$ cat src/rtl/alarm_pulse_decoder_if.sv
// Alarm event handshake: decoder presents a zone code with valid; consumer acknowledges.
interface alarm_pulse_decoder_if;
  logic       evt_valid;
  logic [1:0] evt_zone;
  logic       evt_ack;

  modport master (
    output evt_valid,
    output evt_zone,
    input  evt_ack
  );

  modport slave (
    input  evt_valid,
    input  evt_zone,
    output evt_ack
  );
endinterface

$ cat src/rtl/alarm_pulse_decoder.sv
// Checks buzzer pulses for single-zone, nominal-length shape and reports accepted alarms as
// zone events with saturating per-zone counts.
module alarm_pulse_decoder #(
  parameter int unsigned PULSE_LEN = 31,
  parameter int unsigned TOL       = 1,
  parameter int unsigned LEN_W     = 6,
  parameter int unsigned CNT_W     = 8
) (
  input  logic                   clk,
  input  logic                   rst_n,
  input  logic [2:0]             buzzer_in,
  input  logic                   clr_counts,
  alarm_pulse_decoder_if.master  evt_if,
  output logic                   len_err,
  output logic                   multi_err,
  output logic                   overrun,
  output logic [CNT_W-1:0]       zone1_cnt,
  output logic [CNT_W-1:0]       zone2_cnt,
  output logic [CNT_W-1:0]       zone3_cnt
);

  localparam int unsigned LenMin = PULSE_LEN - TOL;
  localparam int unsigned LenMax = PULSE_LEN + TOL;

  typedef enum logic [1:0] {StIdle, StMeasure, StWaitLow} state_e;

  state_e           state_q, state_d;
  logic [2:0]       b_q;
  logic [2:0]       zbit_q, zbit_d;
  logic [LEN_W-1:0] len_q, len_d;
  logic             len_err_q, len_err_d;
  logic             multi_err_q, multi_err_d;
  logic             evt_valid_q, evt_valid_d;
  logic [1:0]       evt_zone_q, evt_zone_d;
  logic             overrun_q, overrun_d;
  logic [CNT_W-1:0] cnt_q [3];
  logic [CNT_W-1:0] cnt_d [3];

  logic       accept;
  logic       in_tol;
  logic [1:0] zone_code;

  assign in_tol = (32'(len_q) >= LenMin) && (32'(len_q) <= LenMax);

  always_comb begin
    zone_code = 2'd0;
    unique case (zbit_q)
      3'b001:  zone_code = 2'd1;
      3'b010:  zone_code = 2'd2;
      3'b100:  zone_code = 2'd3;
      default: zone_code = 2'd0;
    endcase
  end

  // Pulse-shape FSM; operates on the registered buzzer lines.
  always_comb begin
    state_d     = state_q;
    zbit_d      = zbit_q;
    len_d       = len_q;
    len_err_d   = 1'b0;
    multi_err_d = 1'b0;
    accept      = 1'b0;
    unique case (state_q)
      StIdle: begin
        if (b_q != 3'b000) begin
          if ($onehot(b_q)) begin
            zbit_d  = b_q;
            len_d   = LEN_W'(1);
            state_d = StMeasure;
          end else begin
            multi_err_d = 1'b1;
            state_d     = StWaitLow;
          end
        end
      end
      StMeasure: begin
        if (b_q == zbit_q) begin
          if (len_q != '1) len_d = len_q + LEN_W'(1);
        end else if (b_q == 3'b000) begin
          state_d = StIdle;
          len_d   = '0;
          if (in_tol) accept    = 1'b1;
          else        len_err_d = 1'b1;
        end else begin
          multi_err_d = 1'b1;
          len_d       = '0;
          state_d     = StWaitLow;
        end
      end
      StWaitLow: begin
        if (b_q == 3'b000) state_d = StIdle;
      end
      default: state_d = StIdle;
    endcase
  end

  // A new accept overrides a same-cycle ack; an accept while still pending is lost.
  always_comb begin
    evt_valid_d = evt_valid_q;
    evt_zone_d  = evt_zone_q;
    overrun_d   = overrun_q;
    if (accept) begin
      if (!evt_valid_q || evt_if.evt_ack) begin
        evt_valid_d = 1'b1;
        evt_zone_d  = zone_code;
      end else begin
        overrun_d = 1'b1;
      end
    end else if (evt_if.evt_ack && evt_valid_q) begin
      evt_valid_d = 1'b0;
      evt_zone_d  = 2'd0;
    end
  end

  always_comb begin
    for (int i = 0; i < 3; i++) begin
      cnt_d[i] = cnt_q[i];
      if (clr_counts) begin
        cnt_d[i] = '0;
      end else if (accept && zbit_q[i] && (cnt_q[i] != '1)) begin
        cnt_d[i] = cnt_q[i] + CNT_W'(1);
      end
    end
  end

  always_ff @(posedge clk or negedge rst_n) begin
    if (!rst_n) begin
      state_q     <= StIdle;
      b_q         <= 3'b000;
      zbit_q      <= 3'b000;
      len_q       <= '0;
      len_err_q   <= 1'b0;
      multi_err_q <= 1'b0;
      evt_valid_q <= 1'b0;
      evt_zone_q  <= 2'd0;
      overrun_q   <= 1'b0;
      for (int i = 0; i < 3; i++) cnt_q[i] <= '0;
    end else begin
      state_q     <= state_d;
      b_q         <= buzzer_in;
      zbit_q      <= zbit_d;
      len_q       <= len_d;
      len_err_q   <= len_err_d;
      multi_err_q <= multi_err_d;
      evt_valid_q <= evt_valid_d;
      evt_zone_q  <= evt_zone_d;
      overrun_q   <= overrun_d;
      for (int i = 0; i < 3; i++) cnt_q[i] <= cnt_d[i];
    end
  end

  assign evt_if.evt_valid = evt_valid_q;
  assign evt_if.evt_zone  = evt_zone_q;
  assign len_err          = len_err_q;
  assign multi_err        = multi_err_q;
  assign overrun          = overrun_q;
  assign zone1_cnt        = cnt_q[0];
  assign zone2_cnt        = cnt_q[1];
  assign zone3_cnt        = cnt_q[2];

endmodule

$ cat src/flat_wrapper.sv
// flat-port wrapper written by rule: the top's interface ports become plain ports
module alarm_pulse_decoder_flat 
#(
  parameter int unsigned PULSE_LEN = 31,
  parameter int unsigned TOL       = 1,
  parameter int unsigned LEN_W     = 6,
  parameter int unsigned CNT_W     = 8
)
  (clk, rst_n, buzzer_in, clr_counts, len_err, multi_err, overrun, zone1_cnt, zone2_cnt, zone3_cnt, evt_if_evt_valid, evt_if_evt_zone, evt_if_evt_ack);
  alarm_pulse_decoder_if evt_if_i ();
  input  logic clk;
  input  logic rst_n;
  input  logic [2:0] buzzer_in;
  input  logic clr_counts;
  output logic len_err;
  output logic multi_err;
  output logic overrun;
  output logic [CNT_W-1:0] zone1_cnt;
  output logic [CNT_W-1:0] zone2_cnt;
  output logic [CNT_W-1:0] zone3_cnt;
  output wire logic [$bits(evt_if_i.evt_valid)-1:0] evt_if_evt_valid;
  output wire logic [$bits(evt_if_i.evt_zone)-1:0] evt_if_evt_zone;
  input wire logic [$bits(evt_if_i.evt_ack)-1:0] evt_if_evt_ack;
  assign evt_if_evt_valid = evt_if_i.evt_valid;
  assign evt_if_evt_zone = evt_if_i.evt_zone;
  assign evt_if_i.evt_ack = evt_if_evt_ack;
  alarm_pulse_decoder #(.PULSE_LEN(PULSE_LEN), .TOL(TOL), .LEN_W(LEN_W), .CNT_W(CNT_W)) u_core (.clk(clk), .rst_n(rst_n), .buzzer_in(buzzer_in), .clr_counts(clr_counts), .evt_if(evt_if_i), .len_err(len_err), .multi_err(multi_err), .overrun(overrun), .zone1_cnt(zone1_cnt), .zone2_cnt(zone2_cnt), .zone3_cnt(zone3_cnt));
endmodule
$ cat config.mk
export PLATFORM = asap7
export DESIGN_NAME = alarm_pulse_decoder_flat
export DESIGN_NICKNAME = d
export VERILOG_FILES = /design/src/rtl/alarm_pulse_decoder_if.sv /design/src/rtl/alarm_pulse_decoder.sv /design/src/flat_wrapper.sv
export SDC_FILE = /design/constraint.sdc
export NUM_CORES = 1
export LEC_CHECK = 0
export ABC_AREA = 1
export BUFFER_PORTS_ARGS = -buffer_cell BUFx4_ASAP7_75t_R
export CAP_MARGIN = 20
export CELL_PAD_IN_SITES_DETAIL_PLACEMENT = 0
export CELL_PAD_IN_SITES_GLOBAL_PLACEMENT = 1
export CORE_MARGIN = 2.5
export CORE_UTILIZATION = 30
export CORNER = BC
export DETAILED_ROUTE_END_ITERATION = 6
export PLACE_DENSITY_LB_ADDON = 0.08
export SETUP_SLACK_MARGIN = 20.0
export SLEW_MARGIN = 0
export SYNTH_ARGS = -nofsm -noshare
export SYNTH_HDL_FRONTEND = slang
export SYNTH_SLANG_ARGS = --single-unit
$ cat constraint.sdc
# times in ps, capacitances in fF
create_clock -name clk -period 280 [get_ports clk]
set_input_delay 14 -clock clk [delete_from_list [all_inputs] [get_ports clk]]
set_output_delay 14 -clock clk [all_outputs]
set_load 5 [all_outputs]
==> impl_metrics.toml <==
[run_status]
status = "finished clean"

[yosys]
syn_inst = 344
syn_area_sq_um = 44.60
syn_avg_cell_area_sq_um = 0.1297
ys_seq_area_frac = 0.3740
ys_warn_count = 1
synth_top_area_cell = "DFFASRHQNx1"
synth_cell_types = 30
synth_top_area_share = 0.3740
ys_ff_latch = 44
ys_top_cells_by_area = "DFFASRHQNx1, NAND2x1, NOR2x1, OAI21x1, INVx1"

[detailed_routing]
vias = 2943
drc_errors = 0
ant_nets = 0
dr.pass1.iters = 3
drt_wl_total_microns = 891
drt_iter0_markers = 44
wl_per_cell_microns = 1.688
vias_per_cell = 5.574

[global_routing]
grt_pass1_wl_microns = 1434
track_usage = 0.03783
grt_pass1_vias = 2760
grt_overflow = 0
grt_max_degree = 33

[clock_network]
postCtsSetupBuffers = 0
cts_tree = "done"
cts.clk_slew.worst_paths_ps = 19
cts_made_buffers = 5
clock-sinks = 44
htreeDepth = 2
insertion_delay_ps = 44
cts_buffer_depth = 2
cts_root_buf = "BUFx4"

[sta]
relSlewSlack = 0.6364
final-max-slew-violation-count = 0
finalSetupTns_ps = 0
hold_viol = 0
worst_slew_pin_slew_ps = 116.3
setup_viol = 0
fmax_mhz = 4420
rsz0062_at_grt = "false"
layout_min_cycle_time_ps = 226.2
clock_skew_ps = 3.001
period_share = 0.8080

[layout]
fillCellCount = 735
areaGrowthSynthToFinish_pct = 20.66
n_antenna_cell = 0
drive_above_1_share = 0.2364
final_nets = 447

[die]
fp-row-count = 44
die_h_microns = 17.19
chipWidth_microns = 17.19
start_util = 0.3090
die_area_sq_um = 295.6
io_pins = 37
coreArea_sq_um = 144.3

[worst_setup_path]
cp.required_ps = 311
path_max_fanout = 9
path_class = "reg2reg"
start_kind = "flop"
cp-end-kind = "flop"
arrival_ps = 257

[pwr]
p_total_mw = 0.5976
power-per-cell-area_nw_per_um2 = 11100
max-vdd-ir-drop_mv = 3.104
leakagePower_nw = 27.33

[flow_run]
max_cap_viol_count = 0

[place]
dp_hpwl_microns = 662.7
gp_congestion = 0.5244
portBuffers = 36

[min_path]
hp-class = "in2reg"
power by group:
group	internal, mW	switching (mW)	total, mW
clock	0.0750	0.0784	0.153
sequential	0.175	0.0227	0.197
combinational	0.0962	0.151	0.247
total	0.346	0.252	0.598
per-stage QoR:
stage	instances	setup slack (ps)	hold slack, ps	area (sq um)	util
after floorplan	387	76.26	-2.904	46.48	-
after detailed placement	506	56.70	20.35	51.86	0.3593
after global placement	506	57.92	20.33	51.86	0.3593
after global routing	528	44.18	0.5685	53.81	0.3728
final	528	53.77	2.395	53.81	0.3728
after CTS	528	53.62	1.016	53.81	0.3728
per-layer routing:
metal | GRT usage | wire length [microns]
M2 | 0.08469 | 392
M3 | 0.07339 | 429
M4 | 0.01599 | 48
M5 | 0.009437 | 21
M6 | 0 | 0
M7 | 0 | 0
cells by family (layout without fill, tap and decap cells):
logic type | Yosys count | in the layout | share of synthesized area
AND/OR/NAND/NOR | 164 | 164 | 0.3521
XOR/XNOR | 14 | 14 | 0.05100
other | 1 | 44 | 0.0009807
adder cells (fa/ha/maj) | 1 | 1 | 0.002942
buffers and inverters | 66 | 119 | 0.08696
flip-flops | 44 | 44 | 0.3740
AO/OA/AOI/OAI | 54 | 54 | 0.1321
area by class of cell:
| type | count | area, sq um | share of cell area |
|---|---|---|---|
| inverter | 56 | 2.581 | 0.04795 |
| clock buffer | 7 | 0.8602 | 0.01598 |
| tie | 44 | 1.925 | 0.03576 |
| tap | 88 | 2.566 | 0.04768 |
| sequential | 44 | 16.68 | 0.3099 |
| timing repair buffer | 56 | 5.205 | 0.09672 |
| multi-input combinational | 233 | 24.00 | 0.4459 |
worst max-delay path, stage by stage, from the launching register on:
cell and delay [ps]:
DFFASRHQNx1 65, NAND3x1 37, NOR2x2 12, OAI21x1 11, NOR2x2 24, AOI21x1 36
NAND2x1 12, NAND2x1 12
cells in the mapped netlist:
| master | count |
|---|---|
| AO21x1 | 13 |
| OR2x2 | 3 |
| OR4x1 | 3 |
| NAND2x1 | 85 |
| BUFx12f | 1 |
| NOR2x1 | 33 |
| AND4x1 | 2 |
| XNOR2x2 | 1 |
| NOR2x2 | 5 |
| MAJx2 | 1 |
| NAND3x1 | 8 |
| AOI21x1 | 17 |
| OA21x2 | 2 |
| NAND2x2 | 4 |
| BUFx6f | 5 |
| OR5x1 | 1 |
| XNOR2x1 | 2 |
| NOR3x1 | 2 |
| INVx3 | 2 |
| OAI21x1 | 22 |
| INVx1 | 49 |
| XOR2x2 | 11 |
| BUFx2 | 3 |
| AND3x1 | 10 |
| AND2x2 | 7 |
| OR3x1 | 1 |
| DFFASRHQNx1 | 44 |
| BUFx3 | 1 |
| INVx2 | 5 |
| TIEHIx1 | 1 |
state kept, by name, indices dropped and copies added (netlist names):
register                 flops
u_core.evt_if.evt_valid      1
u_core.state_q               2
u_core.len_q                 6
u_core.zone1_cnt             8
u_core.multi_err             1
u_core.overrun               1
u_core.len_err               1
u_core.evt_if.evt_zone       2
u_core.b_q                   3
u_core.zone3_cnt             8
u_core.zone2_cnt             8
u_core.zbit_q                3
placed cells by master, fill, tap and decap left out:
master,count
OR4x1,3
INVx1,49
MAJx2,1
OR5x1,1
BUFx4,41
AOI21x1,17
OR2x2,3
TIEHIx1,44
NOR2x1,33
OR3x1,1
AND3x1,10
NAND2x1,85
XNOR2x2,1
XNOR2x1,2
AO21x1,13
NOR3x1,2
DFFASRHQNx1,44
NAND2x2,4
BUFx2,15
INVx3,2
AND2x2,7
NOR2x2,5
NAND3x1,8
OA21x2,2
BUFx3,5
BUFx8,2
XOR2x2,11
OAI21x1,22
AND4x1,2
INVx2,5
repair_timing:
action	in CTS	in global routing
hold buffers	15	0
resized for setup	0	0
hold endpoints to repair	53	0
path summary, 6_finish.rpt:
check	startpoint	end	slack, ps	depth (start not counted)
setup / recovery	u_core.b_q[1]	u_core.zone3_cnt[6]	54	7
setup reg to reg	u_core.b_q[1]	u_core.zone3_cnt[6]	54	7
max in group asynchronous	rst_n	u_core.multi_err	205	5
min in group asynchronous	rst_n	u_core.zone3_cnt[2]	7	4
hold / removal	clr_counts	u_core.zone2_cnt[1]	2	3
hold reg to reg	u_core.len_q[1]	u_core.len_q[1]	44	1
No activity file was read; power rests on OpenSTA's default activity.
